--- config.mk ---
export PLATFORM = ihp-sg13g2
export DESIGN_NAME = alu_req_issuer
export DESIGN_NICKNAME = d
export VERILOG_FILES = /design/src/rtl/alu_pkg.sv /design/src/rtl/alu_rsp_fifo.sv /design/src/rtl/alu_req_issuer.sv
export SDC_FILE = /design/constraint.sdc
export NUM_CORES = 1
export LEC_CHECK = 0
export ABC_CLOCK_PERIOD_IN_PS = 1320
export BUFFER_PORTS_ARGS = -buffer_cell sg13g2_buf_2
export CAP_MARGIN = 20
export CORE_MARGIN = 25
export CORE_UTILIZATION = 56
export DETAILED_ROUTE_END_ITERATION = 10
export PLACE_DENSITY_LB_ADDON = 0.15
export SYNTH_ARGS = -nofsm -noshare
export SYNTH_HDL_FRONTEND = slang
export SYNTH_SLANG_ARGS = --single-unit
--- constraint.sdc ---
create_clock -name clk -period 1.32 [get_ports clk]
set_input_delay 0.198 -clock clk [delete_from_list [all_inputs] [get_ports clk]]
set_output_delay 0.198 -clock clk [all_outputs]
set_load 0.02 [all_outputs]
--- src/rtl/alu_pkg.sv ---
// Opcode encoding shared by the issuer and the registered ALU, plus a
// wide signed reference model of the ALU arithmetic (callers truncate to their width).
package alu_pkg;

  localparam int OPS     = 4;
  localparam int MODEL_W = 64;

  typedef enum logic [1:0] {
    ALU_ADD     = 2'd0,
    ALU_A_SUB_B = 2'd1,
    ALU_B_SUB_A = 2'd2,
    ALU_MULT    = 2'd3
  } alu_op_e;

  function automatic logic signed [MODEL_W-1:0] alu_model(
    input alu_op_e                    op,
    input logic signed [MODEL_W-1:0]  a,
    input logic signed [MODEL_W-1:0]  b
  );
    logic signed [MODEL_W-1:0] r;
    case (op)
      ALU_ADD:     r = a + b;
      ALU_A_SUB_B: r = a - b;
      ALU_B_SUB_A: r = b - a;
      default:     r = a * b;
    endcase
    return r;
  endfunction

endpackage

--- src/rtl/alu_rsp_fifo.sv ---
// Show-ahead response FIFO: head visible the cycle after the write, reads as 0 when empty.
// Writes while full are dropped unless a pop coincides; upstream credit keeps that from happening.
module alu_rsp_fifo #(
  parameter int W     = 8,
  parameter int DEPTH = 4
) (
  input  logic                         clk,
  input  logic                         rst_n,
  input  logic                         wr_en,
  input  logic [W-1:0]                 wr_data,
  input  logic                         rd_en,
  output logic [W-1:0]                 rd_data,
  output logic [$clog2(DEPTH+1)-1:0]   count
);

  localparam int AW = (DEPTH > 1) ? $clog2(DEPTH) : 1;
  localparam int CW = $clog2(DEPTH + 1);

  logic [W-1:0]  mem_q [DEPTH];
  logic [AW-1:0] wr_ptr_q, rd_ptr_q;
  logic [CW-1:0] cnt_q;
  logic          do_rd, do_wr;

  assign do_rd = rd_en && (cnt_q != '0);
  assign do_wr = wr_en && ((cnt_q != CW'(DEPTH)) || do_rd);

  always_ff @(posedge clk) begin
    if (do_wr) mem_q[wr_ptr_q] <= wr_data;
  end

  always_ff @(posedge clk or negedge rst_n) begin
    if (!rst_n) begin
      wr_ptr_q <= '0;
      rd_ptr_q <= '0;
      cnt_q    <= '0;
    end else begin
      if (do_wr) wr_ptr_q <= wr_ptr_q + AW'(1);
      if (do_rd) rd_ptr_q <= rd_ptr_q + AW'(1);
      cnt_q <= cnt_q + CW'(do_wr) - CW'(do_rd);
    end
  end

  // Gate the head so an empty (or freshly reset) FIFO presents zeros, not stale storage.
  assign rd_data = (cnt_q != '0) ? mem_q[rd_ptr_q] : '0;
  assign count   = cnt_q;

endmodule

--- src/rtl/alu_req_issuer.sv ---
// Issues tagged commands to a fixed-latency ALU and queues results in order; response at head ALU_LAT+1 cycles after accept.
// cmd_ready only when in-flight plus queued results fit the FIFO; optional result checker under ALU_REQ_ISSUER_CHECK_EN.
module alu_req_issuer #(
  parameter int DATAW     = 16,
  parameter int OPS       = 4,
  parameter int OPCODEW   = $clog2(OPS),
  parameter int TAGW      = 4,
  parameter int ALU_LAT   = 2,
  parameter int RSP_DEPTH = 4
) (
  input  logic               clk,
  input  logic               rst_n,
  input  logic               cmd_valid,
  output logic               cmd_ready,
  input  logic [OPCODEW-1:0] cmd_opcode,
  input  logic [DATAW-1:0]   cmd_dataa,
  input  logic [DATAW-1:0]   cmd_datab,
  input  logic [TAGW-1:0]    cmd_tag,
  output logic [OPCODEW-1:0] alu_opcode,
  output logic [DATAW-1:0]   alu_dataa,
  output logic [DATAW-1:0]   alu_datab,
  input  logic [DATAW-1:0]   alu_result,
  output logic               rsp_valid,
  input  logic               rsp_ready,
  output logic [DATAW-1:0]   rsp_result,
  output logic [TAGW-1:0]    rsp_tag,
`ifdef ALU_REQ_ISSUER_CHECK_EN
  output logic               rsp_mismatch,
`endif
  output logic               busy
);

  import alu_pkg::*;

  // Stage 0 lines up with the alu_* registers; the last stage lines up with alu_result.
  localparam int STAGES = ALU_LAT + 1;
  localparam int CNTW   = $clog2(RSP_DEPTH + 1);
  localparam int SUMW   = $clog2(STAGES + RSP_DEPTH + 2) + 1;
`ifdef ALU_REQ_ISSUER_CHECK_EN
  localparam int FW = 1 + TAGW + DATAW;
`else
  localparam int FW = TAGW + DATAW;
`endif

  logic               ready_en_q;
  logic [OPCODEW-1:0] opcode_q;
  logic [DATAW-1:0]   dataa_q, datab_q;
  logic [STAGES-1:0]  pv_q, pv_d;
  logic [TAGW-1:0]    ptag_q [STAGES];
  logic [SUMW-1:0]    inflight;
  logic [CNTW-1:0]    occ;
  logic               accept, pop, cap;
  logic [FW-1:0]      cap_dat, head_dat;

  always_comb begin
    inflight = '0;
    for (int i = 0; i < STAGES; i++) inflight = inflight + SUMW'(pv_q[i]);
  end

  // A pop this cycle frees a slot, so it is credited back combinationally.
  assign pop       = rsp_valid & rsp_ready;
  assign cmd_ready = ready_en_q &&
                     ((inflight + SUMW'(occ)) < (SUMW'(RSP_DEPTH) + SUMW'(pop)));
  assign accept    = cmd_valid & cmd_ready;
  assign cap       = pv_q[STAGES-1];
  assign pv_d      = {pv_q[STAGES-2:0], accept};

  always_ff @(posedge clk or negedge rst_n) begin
    if (!rst_n) begin
      ready_en_q <= 1'b0;
      opcode_q   <= '0;
      dataa_q    <= '0;
      datab_q    <= '0;
      pv_q       <= '0;
      for (int i = 0; i < STAGES; i++) ptag_q[i] <= '0;
    end else begin
      ready_en_q <= 1'b1;
      if (accept) begin
        opcode_q <= cmd_opcode;
        dataa_q  <= cmd_dataa;
        datab_q  <= cmd_datab;
      end
      pv_q      <= pv_d;
      ptag_q[0] <= cmd_tag;
      for (int i = 1; i < STAGES; i++) ptag_q[i] <= ptag_q[i-1];
    end
  end

`ifdef ALU_REQ_ISSUER_CHECK_EN
  logic [DATAW-1:0] pexp_q [STAGES];
  logic [DATAW-1:0] exp_d;

  assign exp_d = DATAW'(alu_model(alu_op_e'(cmd_opcode),
                                  MODEL_W'(signed'(cmd_dataa)),
                                  MODEL_W'(signed'(cmd_datab))));

  always_ff @(posedge clk or negedge rst_n) begin
    if (!rst_n) begin
      for (int i = 0; i < STAGES; i++) pexp_q[i] <= '0;
    end else begin
      pexp_q[0] <= exp_d;
      for (int i = 1; i < STAGES; i++) pexp_q[i] <= pexp_q[i-1];
    end
  end

  always_ff @(posedge clk) begin
    if (rst_n && cap) assert (alu_result == pexp_q[STAGES-1]);
  end

  assign cap_dat = {alu_result != pexp_q[STAGES-1], ptag_q[STAGES-1], alu_result};
  assign {rsp_mismatch, rsp_tag, rsp_result} = head_dat;
`else
  assign cap_dat = {ptag_q[STAGES-1], alu_result};
  assign {rsp_tag, rsp_result} = head_dat;
`endif

  alu_rsp_fifo #(
    .W     (FW),
    .DEPTH (RSP_DEPTH)
  ) u_rsp_fifo (
    .clk     (clk),
    .rst_n   (rst_n),
    .wr_en   (cap),
    .wr_data (cap_dat),
    .rd_en   (pop),
    .rd_data (head_dat),
    .count   (occ)
  );

  assign alu_opcode = opcode_q;
  assign alu_dataa  = dataa_q;
  assign alu_datab  = datab_q;
  assign rsp_valid  = (occ != '0);
  assign busy       = (inflight != '0) || (occ != '0);

endmodule

==> impl_results.md, run 1 <==
- Net Sw Power: 4320 uW
- TAP cells: 0
- Post-layout util: 81.9%
- CTS root buffer: buf_8
- CTS Buf Count: 49
- Ports: 115
- CP max FO: 5
- Die Wd: 190 um
- Sw frac: 21.8%
- Via/cell ratio: 5.52
- Final setup vio count: 8
- R2R depth: 9
- Clk sink count: 137
- Total Routing Usage GR: 7.29%
- Full die area: 35900 sq um
- Minimum clock period: 1.44 ns
- Predominant post-synthesis flop cell: dfrbpq_1
- Min-Delay Path Class: input port to flop
- Std-Cell Rows: 36
- Leakage: 0.391 uW
- Worst slew pin tran: 0.196 ns
- CTS tree: done
- Gpl congestion: 0.552
- First-pass GRT wire length: 29500 um
- Unrepaired setup endpoints after global routing: yes
- Max Freq: 694 MHz
- Routed wl Metal3: 9030 um
- Worst r2r src: pv_q[2]$_DFF_PN0_
- Synth top area share: 61.5%
- Critical Path RT: 1.12 ns
- Synth top area cells: dfrbpq_1 (62%), mux2_1 (18%), mux4_1 (7.0%)
- R2R Setup Slk: 0 ns
- Max VDD drop: 15.5 mV
- Most frequent cell after synthesis: dfrbpq_1
- Final ANT Viol Nets: 0
- Reg-to-reg endpoint: alu_datab[15]$_DFFE_PN0P_
- Status: finished with violations
- Initial antenna violation count: 0
- Max-slew violation count: 0
- Syn avg cell area: 28.3 sq um
- Pins over their fanout limit: 1
- Crit start category: flop
- Clock Latency Late Sink: 0.37 ns
- Final hold slack: 0.0307 ns
- Final Hold Vio Count: 0
- Area leader, netlist: dfrbpq_1
- Initial DRC count: 194
- Reg power frac: 43.4%
- Critical Path Sink: cmd_ready
- CTS H-tree depth: 5
- Place WS: 0.0591 ns
- Violated checks: fanout limit, setup timing
- Post-route setup slack: -0.121 ns
- Internal: 15500 uW
- Vias in the first global route: 4220
- Gr ovfl total: 0
- Cells after Synth: 386
- Vias: 3950
- Clock power frac: 25.6%
- Top cells by count, synth: dfrbpq_1 (137), mux2_1 (109), nor2b_1 (24)
- WL/cell: 29.3 um
- Critical Path AT: 1.24 ns
- Core ar.: 18900 sq um
- ANT cells: 0
- Logic pwr share: 31.1%
- Clock-pin slew on the worst setup and hold paths: 0.02 ns
- Slew margin rel.: 92.2%
- Synth Register Bits: 137
- Setup Skew: 0.00966 ns
- Max cap viols: 0
- Share of the yosys chip area belonging to registers: 61.5%
- PwrDens: 1280 nW/um^2
- Final #Nets: 766
- Metal2 WL: 11600 um
- Type of the worst setup path: flop to primary output
- Post-Place Cell Area: 12500 sq um
- Setup TNS: -0.151 ns
- Number of warnings issued by yosys: 1
- Share of layout cells above drive strength 1: 34.7%
- Initial Utilization: 57.8%
- Synthesized area: 10900 sq um
- IO Port Bufs: 114
- Post-Route WL: 21000 um
- Setup crit end kind: primary output
- Crit path from: pv_q[2]$_DFF_PN0_
- DRC violations left: 0
- Yosys cell types: 30
- Area Growth Syn to Fin: 41.7%
- First-pass DRT Iterations: 4
- Metal4 wire len: 351 um
- Dpl hpwl: 14100 um
- CTS max path bufs: 3
- Chip Height: 190 um
- Final Cell Area: 15500 sq um
- Fin crit share: 109%
- Largest net degree at the start of global routing: 17
==> flip-flops by register name, summed over array words and instances, names as in the netlist, 2 cells and up <==
signal,cells
u_rsp_fifo.rd_ptr_q,2
pv_q,3
u_rsp_fifo.wr_ptr_q,2
alu_datab,16
alu_dataa,16
alu_opcode,2
u_rsp_fifo.mem_q,80
u_rsp_fifo.count,3
ptag_q,8
cap_dat,4
==> worst min-delay path by stage <==
| stage | startpoint | end | cells after the start |
|---|---|---|---|
| after detailed placement | ptag_q[6]$_DFF_PN0_ | cap_dat[18]$_DFF_PN0_ | 0 |
| after global routing | cmd_dataa[11] | alu_dataa[11]$_DFFE_PN0P_ | 2 |
| final | cmd_dataa[11] | alu_dataa[11]$_DFFE_PN0P_ | 2 |
| after CTS | cmd_dataa[15] | alu_dataa[15]$_DFFE_PN0P_ | 2 |
| after floorplan | ptag_q[4]$_DFF_PN0_ | cap_dat[16]$_DFF_PN0_ | 0 |
| after global placement | ptag_q[10]$_DFF_PN0_ | ptag_q[6]$_DFF_PN0_ | 0 |
==> logic make-up (layout without fill, tap and decap cells) <==
kind of cell           after synthesis  count (layout)  synth area share [%]
multiplexers                       134             134                  26.0
buffers and inverters               35             284                  5.19
flip-flops                         137             137                  61.5
other                                1              81                0.0665
XOR/XNOR                             5               5                 0.665
AND/OR/NAND/NOR                     52              52                  4.42
AO/OA/AOI/OAI                       22              22                  2.13
==> cell type report <==
class,count,area [sq um]
Clock buffer,49,1500
Inverter,9,65.3
Fill cell,580,3410
Timing Repair Buffer,217,2800
Multi-Input combinational cell,213,3730
Clock inverter,9,49.0
Tie cell,81,588
Sequential cell,137,6720
==> per-stage QoR <==
stage	std cells	total power, uW
floorplan	466	11800
CTS	686	18800
detailed placement	604	13200
finish	715	19800
global route	715	20600
global placement	604	13000
==> layout by cell type, fill, tap and decap left out <==
master	Yosys	layout
inv_8	0	1
nor3_1	5	3
nand2_1	4	3
a221oi_1	2	2
dlygate4sd3_1	0	27
and2_1	2	2
nor2_2	0	1
nor2_1	7	6
nor3_2	3	5
inv_2	2	2
or2_1	1	1
a21oi_1	5	2
o21ai_1	9	9
buf_2	5	109
nor2b_1	24	7
buf_8	5	70
nand3b_1	1	1
a22oi_1	1	1
dfrbpq_1	137	130
buf_4	6	4
nor2b_2	0	17
nand2b_2	1	2
mux2_2	5	5
mux2_1	109	109
a21o_1	4	4
mux4_1	20	20
buf_1	5	36
tiehi	1	81
a21oi_2	1	4
nand3_1	3	3
buf_16	5	20
dfrbpq_2	0	7
inv_1	7	15
nand2_2	0	1
xnor2_1	5	5
==> critical path, stage by stage (launching register included) <==
cell and delay [ns]:
dfrbpq_2 0.20, buf_8 0.08, nand2b_2 0.12, o21ai_1 0.12
a21o_1 0.11, a21oi_2 0.06, nor3_2 0.07, buf_2 0.12
==> power groups by stage <==
stage                     Clock (uW)  Combinational (uW)  Sequential (uW)
final                           5060                6160             8600
after global placement             0                4510             8530
after global routing            5330                6520             8740
after CTS                       5100                5160             8580
after detailed placement           0                4580             8580
after floorplan                    0                3240             8530
==> layer usage <==
layer   track usage, %  vias up  part of all wire, %
Metal1               -     2080                    -
Metal2            17.9     1800                   55
Metal3            11.8       70                   43
Metal4               0        0                  1.7
Metal5               0        -                    0
==> timing repair <==
action | in CTS | in global routing
endpoints found under the setup margin | 23 | 68
pin swaps | 4 | 10
endpoints found under the hold margin | 4 | 23
hold buffers | 4 | 23
setup buffers | 20 | 10
gates resized for setup | 45 | 55
No activity file was read; power rests on OpenSTA's default activity.
==> run 2: changes to the inputs <==
--- a/config.mk
+++ b/config.mk
@@ -7,11 +7,11 @@
 export LEC_CHECK = 0
 export ABC_CLOCK_PERIOD_IN_PS = 1320
 export BUFFER_PORTS_ARGS = -buffer_cell sg13g2_buf_2
-export CAP_MARGIN = 20
 export CORE_MARGIN = 25
 export CORE_UTILIZATION = 56
 export DETAILED_ROUTE_END_ITERATION = 10
 export PLACE_DENSITY_LB_ADDON = 0.15
+export RECOVER_POWER = 25
 export SYNTH_ARGS = -nofsm -noshare
 export SYNTH_HDL_FRONTEND = slang
 export SYNTH_SLANG_ARGS = --single-unit
==> impl_results.md, run 2 (synthesis gave the netlist of run 1 again) <==
- Status: finished with violations
- Violated checks: fanout limit, setup timing
- Die Wd: 190 um (unchanged)
- Vias in the first global route: 4220 (unchanged)
- Reg power frac: 43.4% (about the same)
- ANT cells: 0 (unchanged)
- First-pass DRT Iterations: 4 (unchanged)
- Critical Path AT: 1.24 ns (about the same)
- CP max-delay cell: dfrbpq_2
- Core ar.: 18900 sq um (unchanged)
- CTS H-tree depth: 5 (unchanged)
- Gpl congestion: 0.552 (unchanged)
- Fin crit share: 109% (about the same)
- CTS max path bufs: 3 (unchanged)
- Type of the worst setup path: flop to primary output
- Worst slew pin tran: 0.236 ns (+0.0397 ns)
- Clk sink count: 137 (unchanged)
- Clock-pin slew on the worst setup and hold paths: 0.02 ns (about the same)
- Ports: 115 (unchanged)
- Largest register by flop count: u_rsp_fifo.mem_q
- Setup crit end kind: primary output
- Clock power frac: 25.5% (about the same)
- Crit start category: flop
- Net Sw Power: 4320 uW (about the same)
- Final Hold Vio Count: 0 (unchanged)
- Critical Path, Cell by Cell: buf_8 > nand2b_2 > o21ai_1 > a21o_1 > a21oi_2 > nor3_2 > buf_2
- Total Routing Usage GR: 7.29% (unchanged)
- Sw frac: 21.8% (about the same)
- Max cap viols: 0 (unchanged)
- DRC violations left: 0 (unchanged)
- Largest net degree at the start of global routing: 17 (unchanged)
- Final Power: 19800 uW (about the same)
- Via/cell ratio: 5.54 (+0.33%)
- Final #Nets: 766 (unchanged)
- Initial Utilization: 57.8% (unchanged)
- Clock Latency Late Sink: 0.37 ns (about the same)
- CP Buf/Inv Count: 2 (unchanged)
- CP max FO: 5 (unchanged)
- Final setup vio count: 8 (unchanged)
- Gr ovfl total: 0 (unchanged)
- Place WS: 0.0591 ns (unchanged)
- First-pass GRT wire length: 29500 um (unchanged)
- Top cell family by delay on the critical path: compound AO/OA/AOI/OAI gates
- Full die area: 35900 sq um (unchanged)
- Max-slew violation count: 0 (unchanged)
- Post-layout util: 81.9% (about the same)
- Critical Path RT: 1.12 ns (about the same)
- Leakage: 0.391 uW (+0.13%)
- CTS Buf Count: 49 (unchanged)
- Max incr delay on CP: 0.20 ns (about the same)
- Minimum clock period: 1.44 ns (+0.000521 ns)
- Final ANT Viol Nets: 0 (unchanged)
- Vias: 3963 (+0.33%)
- Dpl hpwl: 14100 um (unchanged)
- Setup Skew: 0.00966 ns (+0.000000610 ns)
- Unrepaired setup endpoints after global routing: yes
- PwrDens: 1280 nW/um^2 (about the same)
- Std-Cell Rows: 36 (unchanged)
- CTS tree: done
- Min-Delay Path Class: input port to flop
- Post-Route WL: 21000 um (about the same)
- Max Freq: 694 MHz (about the same)
- Post-route setup slack: -0.121 ns (-0.000521 ns)
- Share of layout cells above drive strength 1: 34.1% (-0.56 points)
- Fin cells: 715 (unchanged)
- Most frequent cells in the layout: dfrbpq_1 (130), mux2_1 (109), buf_2 (105)
- Max VDD drop: 15.5 mV (unchanged)
- IO Port Bufs: 114 (unchanged)
- Internal: 15500 uW (about the same)
- Final Cell Area: 15500 sq um (about the same)
- Logic pwr share: 31.1% (about the same)
- WL/cell: 29.3 um (about the same)
- Largest register FFs: 80 (unchanged)
- Most common cell after layout, fill and taps aside: dfrbpq_1
- Placed cells: 604 (unchanged)
- Post-Place Cell Area: 12500 sq um (unchanged)
- Initial DRC count: 188 (-3.1%)
- Slew margin rel.: 90.6% (-1.6 points)
- CTS root buffer: buf_8
- Initial antenna violation count: 0 (unchanged)
- Pins over their fanout limit: 1 (unchanged)
- Chip Height: 190 um (unchanged)
- TAP cells: 0 (unchanged)
- Area Growth Syn to Fin: 41.7% (about the same)
[run 2: cell types whose count changed in the layout (fill, tap and decap cells not counted)]
| cell | previous run | this run |
|---|---|---|
| buf_2 | 109 | 105 |
| buf_1 | 36 | 40 |
[run 2: what timing repair did]
| item | in CTS | in global routing |
|---|---|---|
| hold endpoints to repair | 4 | 23 |
| hold buffers | 4 | 23 |
| endpoints found under the setup margin | 23 | 68 |
| cloned | 0 | 0 |
| setup buffers | 20 | 10 |
| resized for setup | 45 | 55 |
| pin swaps | 4 | 10 |
[run 2: cell type report]
cell class / count / area [sq um]
Inverter: 9 / 65.3
Clock buffer: 49 / 1500
Sequential cell: 137 / 6720
Clock inverter: 9 / 49.0
Multi-Input combinational cell: 213 / 3730
Tie cell: 81 / 588
Timing Repair Buffer: 217 / 2800
Fill cell: 579 / 3420
[run 2: metrics by stage]
| stage | TNS [ns] | hold slack [ns] |
|---|---|---|
| 2_1_floorplan | 0 | 0.184 |
| 5_1_grt | -1.78 | 0.0115 |
| 4_1_cts | -0.491 | 0.00796 |
| 3_5_place_dp | 0 | 0.184 |
| 6_report | -0.152 | 0.0308 |
| 3_3_place_gp | 0 | 0.184 |
[run 2: power by group through the flow]
stage          clock, uW  sequential, uW  combinational (uW)
2_1_floorplan          0            8530                3240
3_3_place_gp           0            8530                4510
3_5_place_dp           0            8580                4580
4_1_cts             5100            8580                5160
5_1_grt             5330            8740                6520
6_report            5060            8600                6160
[run 2: final timing paths]
| kind | slack, ns | depth (start not counted) | from | end |
|---|---|---|---|---|
| setup / recovery | -0.12 | 7 | pv_q[2]$_DFF_PN0_ | cmd_ready |
| hold reg to reg | 0.19 | 0 | ptag_q[8]$_DFF_PN0_ | ptag_q[4]$_DFF_PN0_ |
| min in group asynchronous | 0.47 | 2 | rst_n | alu_dataa[1]$_DFFE_PN0P_ |
| setup reg to reg | 0 | 9 | pv_q[2]$_DFF_PN0_ | alu_datab[15]$_DFFE_PN0P_ |
| max in group asynchronous | 0.31 | 4 | rst_n | u_rsp_fifo.rd_ptr_q[0]$_DFFE_PN0P_ |
| hold / removal | 0.03 | 2 | cmd_dataa[11] | alu_dataa[11]$_DFFE_PN0P_ |
[run 2: per-layer routing]
layer   wire [um]  part of all wire, %  global-route usage [%]
Metal2      11600                   55                    17.9
Metal4        346                  1.6                       0
Metal5          0                    0                       0
Metal3       9040                   43                    11.8
==> run 3: changes to the inputs <==
--- a/config.mk
+++ b/config.mk
@@ -7,8 +7,10 @@
 export LEC_CHECK = 0
 export ABC_CLOCK_PERIOD_IN_PS = 1320
 export BUFFER_PORTS_ARGS = -buffer_cell sg13g2_buf_2
+export CORE_ASPECT_RATIO = 1.25
 export CORE_MARGIN = 25
 export CORE_UTILIZATION = 56
+export CTS_CLUSTER_SIZE = 5
 export DETAILED_ROUTE_END_ITERATION = 10
 export PLACE_DENSITY_LB_ADDON = 0.15
 export RECOVER_POWER = 25
==> impl_results.md, run 3 (synthesis gave the netlist of run 1 again) <==
- Status: finished with violations
- Violated checks: fanout limit, setup timing
- Reg power frac: 44.4% (+1.0 points)
- Internal: 15100 uW (-2.5%)
- Area Growth Syn to Fin: 36.3%
- Vias in the first global route: 4201 (-0.45%)
- CTS max path bufs: 3 (unchanged)
- Total Routing Usage GR: 7.13% (-0.15 points)
- Largest register by flop count: u_rsp_fifo.mem_q
- Unrepaired setup endpoints after global routing: yes
- Post-Place Cell Area: 12500 sq um (-0.35%)
- Most frequent cells in the layout: dfrbpq_1 (130), buf_2 (111), mux2_1 (109)
- Std-Cell Rows: 40 (+11%)
- Final hold slack: 0.0286 ns (-0.00218 ns)
- Final #Nets: 738 (-3.7%)
- First-pass DRT Iterations: 4 (unchanged)
- Share of layout cells above drive strength 1: 33.6% (-0.50 points)
- Setup Skew: 0.0132 ns (+0.00358 ns)
- Largest net degree at the start of global routing: 17 (unchanged)
- FF/Latch Area: 6720 sq um (unchanged)
- Slew margin rel.: 91.9% (+1.3 points)
- Critical Path AT: 1.20 ns (-0.04 ns)
- Clock power frac: 26.3% (+0.8 points)
- Die Wd: 175 um (-7.8%)
- Chip Height: 206 um (+8.7%)
- Crit start category: flop
- Vias: 3761 (-5.1%)
- Multi-input gate area: 3710 sq um (-0.58%)
- Min-Delay Path Class: input port to flop
- IO Port Bufs: 114 (unchanged)
- Leakage: 0.400 uW (+2.2%)
- Max cap viols: 0 (unchanged)
- Max VDD drop: 42.0 mV (+170%)
- Clock-pin slew on the worst setup and hold paths: 0.02 ns (about the same)
- Final ANT Viol Nets: 0 (unchanged)
- Critical Path RT: 1.12 ns (about the same)
- TAP cells: 0 (unchanged)
- Clock Latency Late Sink: 0.37 ns (about the same)
- Setup crit end kind: primary output
- Full die area: 36000 sq um (+0.24%)
- Initial DRC count: 143 (-24%)
- Initial Utilization: 58.1% (+0.25 points)
- Filler Cells Inserted: 655 (+13%)
- Largest register FFs: 80 (unchanged)
- Max-slew violation count: 0 (unchanged)
- Final Hold Vio Count: 0 (unchanged)
- Minimum clock period: 1.40 ns (-0.0438 ns)
- Ports: 115 (unchanged)
- Gpl congestion: 0.570 (+3.2%)
- Clk sink count: 137 (unchanged)
- DRC violations left: 0 (unchanged)
- CTS tree: done
- Initial antenna violation count: 0 (unchanged)
- WL/cell: 28.4 um (-3.1%)
- Most common cell after layout, fill and taps aside: dfrbpq_1
- Post-route setup slack: -0.0775 ns (+0.0438 ns)
- ANT cells: 0 (unchanged)
- Post-Route WL: 19500 um (-6.9%)
- Final setup vio count: 17 (+9)
- Fin crit share: 106% (-3.3 points)
- Dpl hpwl: 13700 um (-2.8%)
- Net Sw Power: 4190 uW (-2.9%)
- Final Cell Area: 14900 sq um (-3.8%)
- Pins over their fanout limit: 1 (unchanged)
- CTS Buf Count: 49 (unchanged)
- Via/cell ratio: 5.47 (-1.2%)
- Type of the worst setup path: flop to primary output
- CP max FO: 8 (+3)
- Core ar.: 18800 sq um (-0.42%)
- Worst slew pin tran: 0.202 ns (-0.0338 ns)
- Sw frac: 21.7% (-0.070 points)
- Gr ovfl total: 0 (unchanged)
- First-pass GRT wire length: 28900 um (-2.1%)
- Logic pwr share: 29.2% (-1.9 points)
- PwrDens: 1300 nW/um^2 (+1.2%)
- CTS H-tree depth: 5 (unchanged)
- CTS root buffer: buf_8
- Max Freq: 716 MHz (+3.1%)
-- run 3: metal layers --
layer	wire (um)	global-route usage (%)	up-vias	part of all wire (%)
Metal5	0	0	-	0
Metal4	338	0.124	0	1.7
Metal3	8360	11.2	48	43
Metal2	10800	18.0	1687	55
Metal1	-	-	2026	-
-- run 3: power by group through the flow --
stage | registers (uW) | clock network (uW) | logic [uW]
2_1_floorplan | 8530 | 0 | 3240
3_3_place_gp | 8520 | 0 | 4490
3_5_place_dp | 8580 | 0 | 4540
4_1_cts | 8580 | 5110 | 4890
5_1_grt | 8720 | 5320 | 6010
6_report | 8580 | 5080 | 5640
-- run 3: timing repair --
| item | CTS | global route |
|---|---|---|
| gates cloned | 0 | 0 |
| hold endpoints to repair | 4 | 9 |
| pin swaps | 6 | 4 |
| hold buffers | 4 | 9 |
| endpoints found under the setup margin | 24 | 67 |
| setup buffers | 16 | 5 |
| gates resized for setup | 34 | 38 |
-- run 3: through the flow --
step           cells  setup TNS [ns]  total power [uW]  setup slack (ns)  util (%)
3_5_place_dp     599               0             13100           0.00147      66.3
6_report         687          -0.267             19300           -0.0775      79.1
3_3_place_gp     599               0             13000            0.0541      66.3
4_1_cts          677          -0.494             18600           -0.0504      76.5
5_1_grt          687           -2.31             20100            -0.196      79.1
2_1_floorplan    466               0             11800             0.186         -
-- run 3: final timing paths --
| kind | start | endpoint | slack, ns | depth (start not counted) |
|---|---|---|---|---|
| worst min register to register | ptag_q[11]$_DFF_PN0_ | ptag_q[7]$_DFF_PN0_ | 0.19 | 0 |
| max in group asynchronous | rst_n | alu_dataa[6]$_DFFE_PN0P_ | 0.78 | 3 |
| worst max-delay path | pv_q[2]$_DFF_PN0_ | cmd_ready | -0.08 | 6 |
| worst max register to register | u_rsp_fifo.count[0]$_DFF_PN0_ | alu_dataa[14]$_DFFE_PN0P_ | 0.03 | 8 |
| worst min-delay path | cmd_opcode[1] | alu_opcode[1]$_DFFE_PN0P_ | 0.03 | 2 |
| min in group asynchronous | rst_n | alu_datab[3]$_DFFE_PN0P_ | 0.11 | 1 |
-- run 3: area by class of cell --
type                            instances  area share, %
Tie cell                               81           3.95
Timing Repair Buffer                  189           15.1
Multi-Input combinational cell        213           24.9
Sequential cell                       137           45.2
Clock buffer                           49           10.1
Clock inverter                          9          0.329
Inverter                                9          0.354
-- run 3: critical path, cell delays in order (launching register included) --
cell and delay (ns):
dfrbpq_2 0.21, nand2b_2 0.13, o21ai_1 0.11, a21o_1 0.12, a21oi_2 0.07, nor3_2 0.07
buf_2 0.12
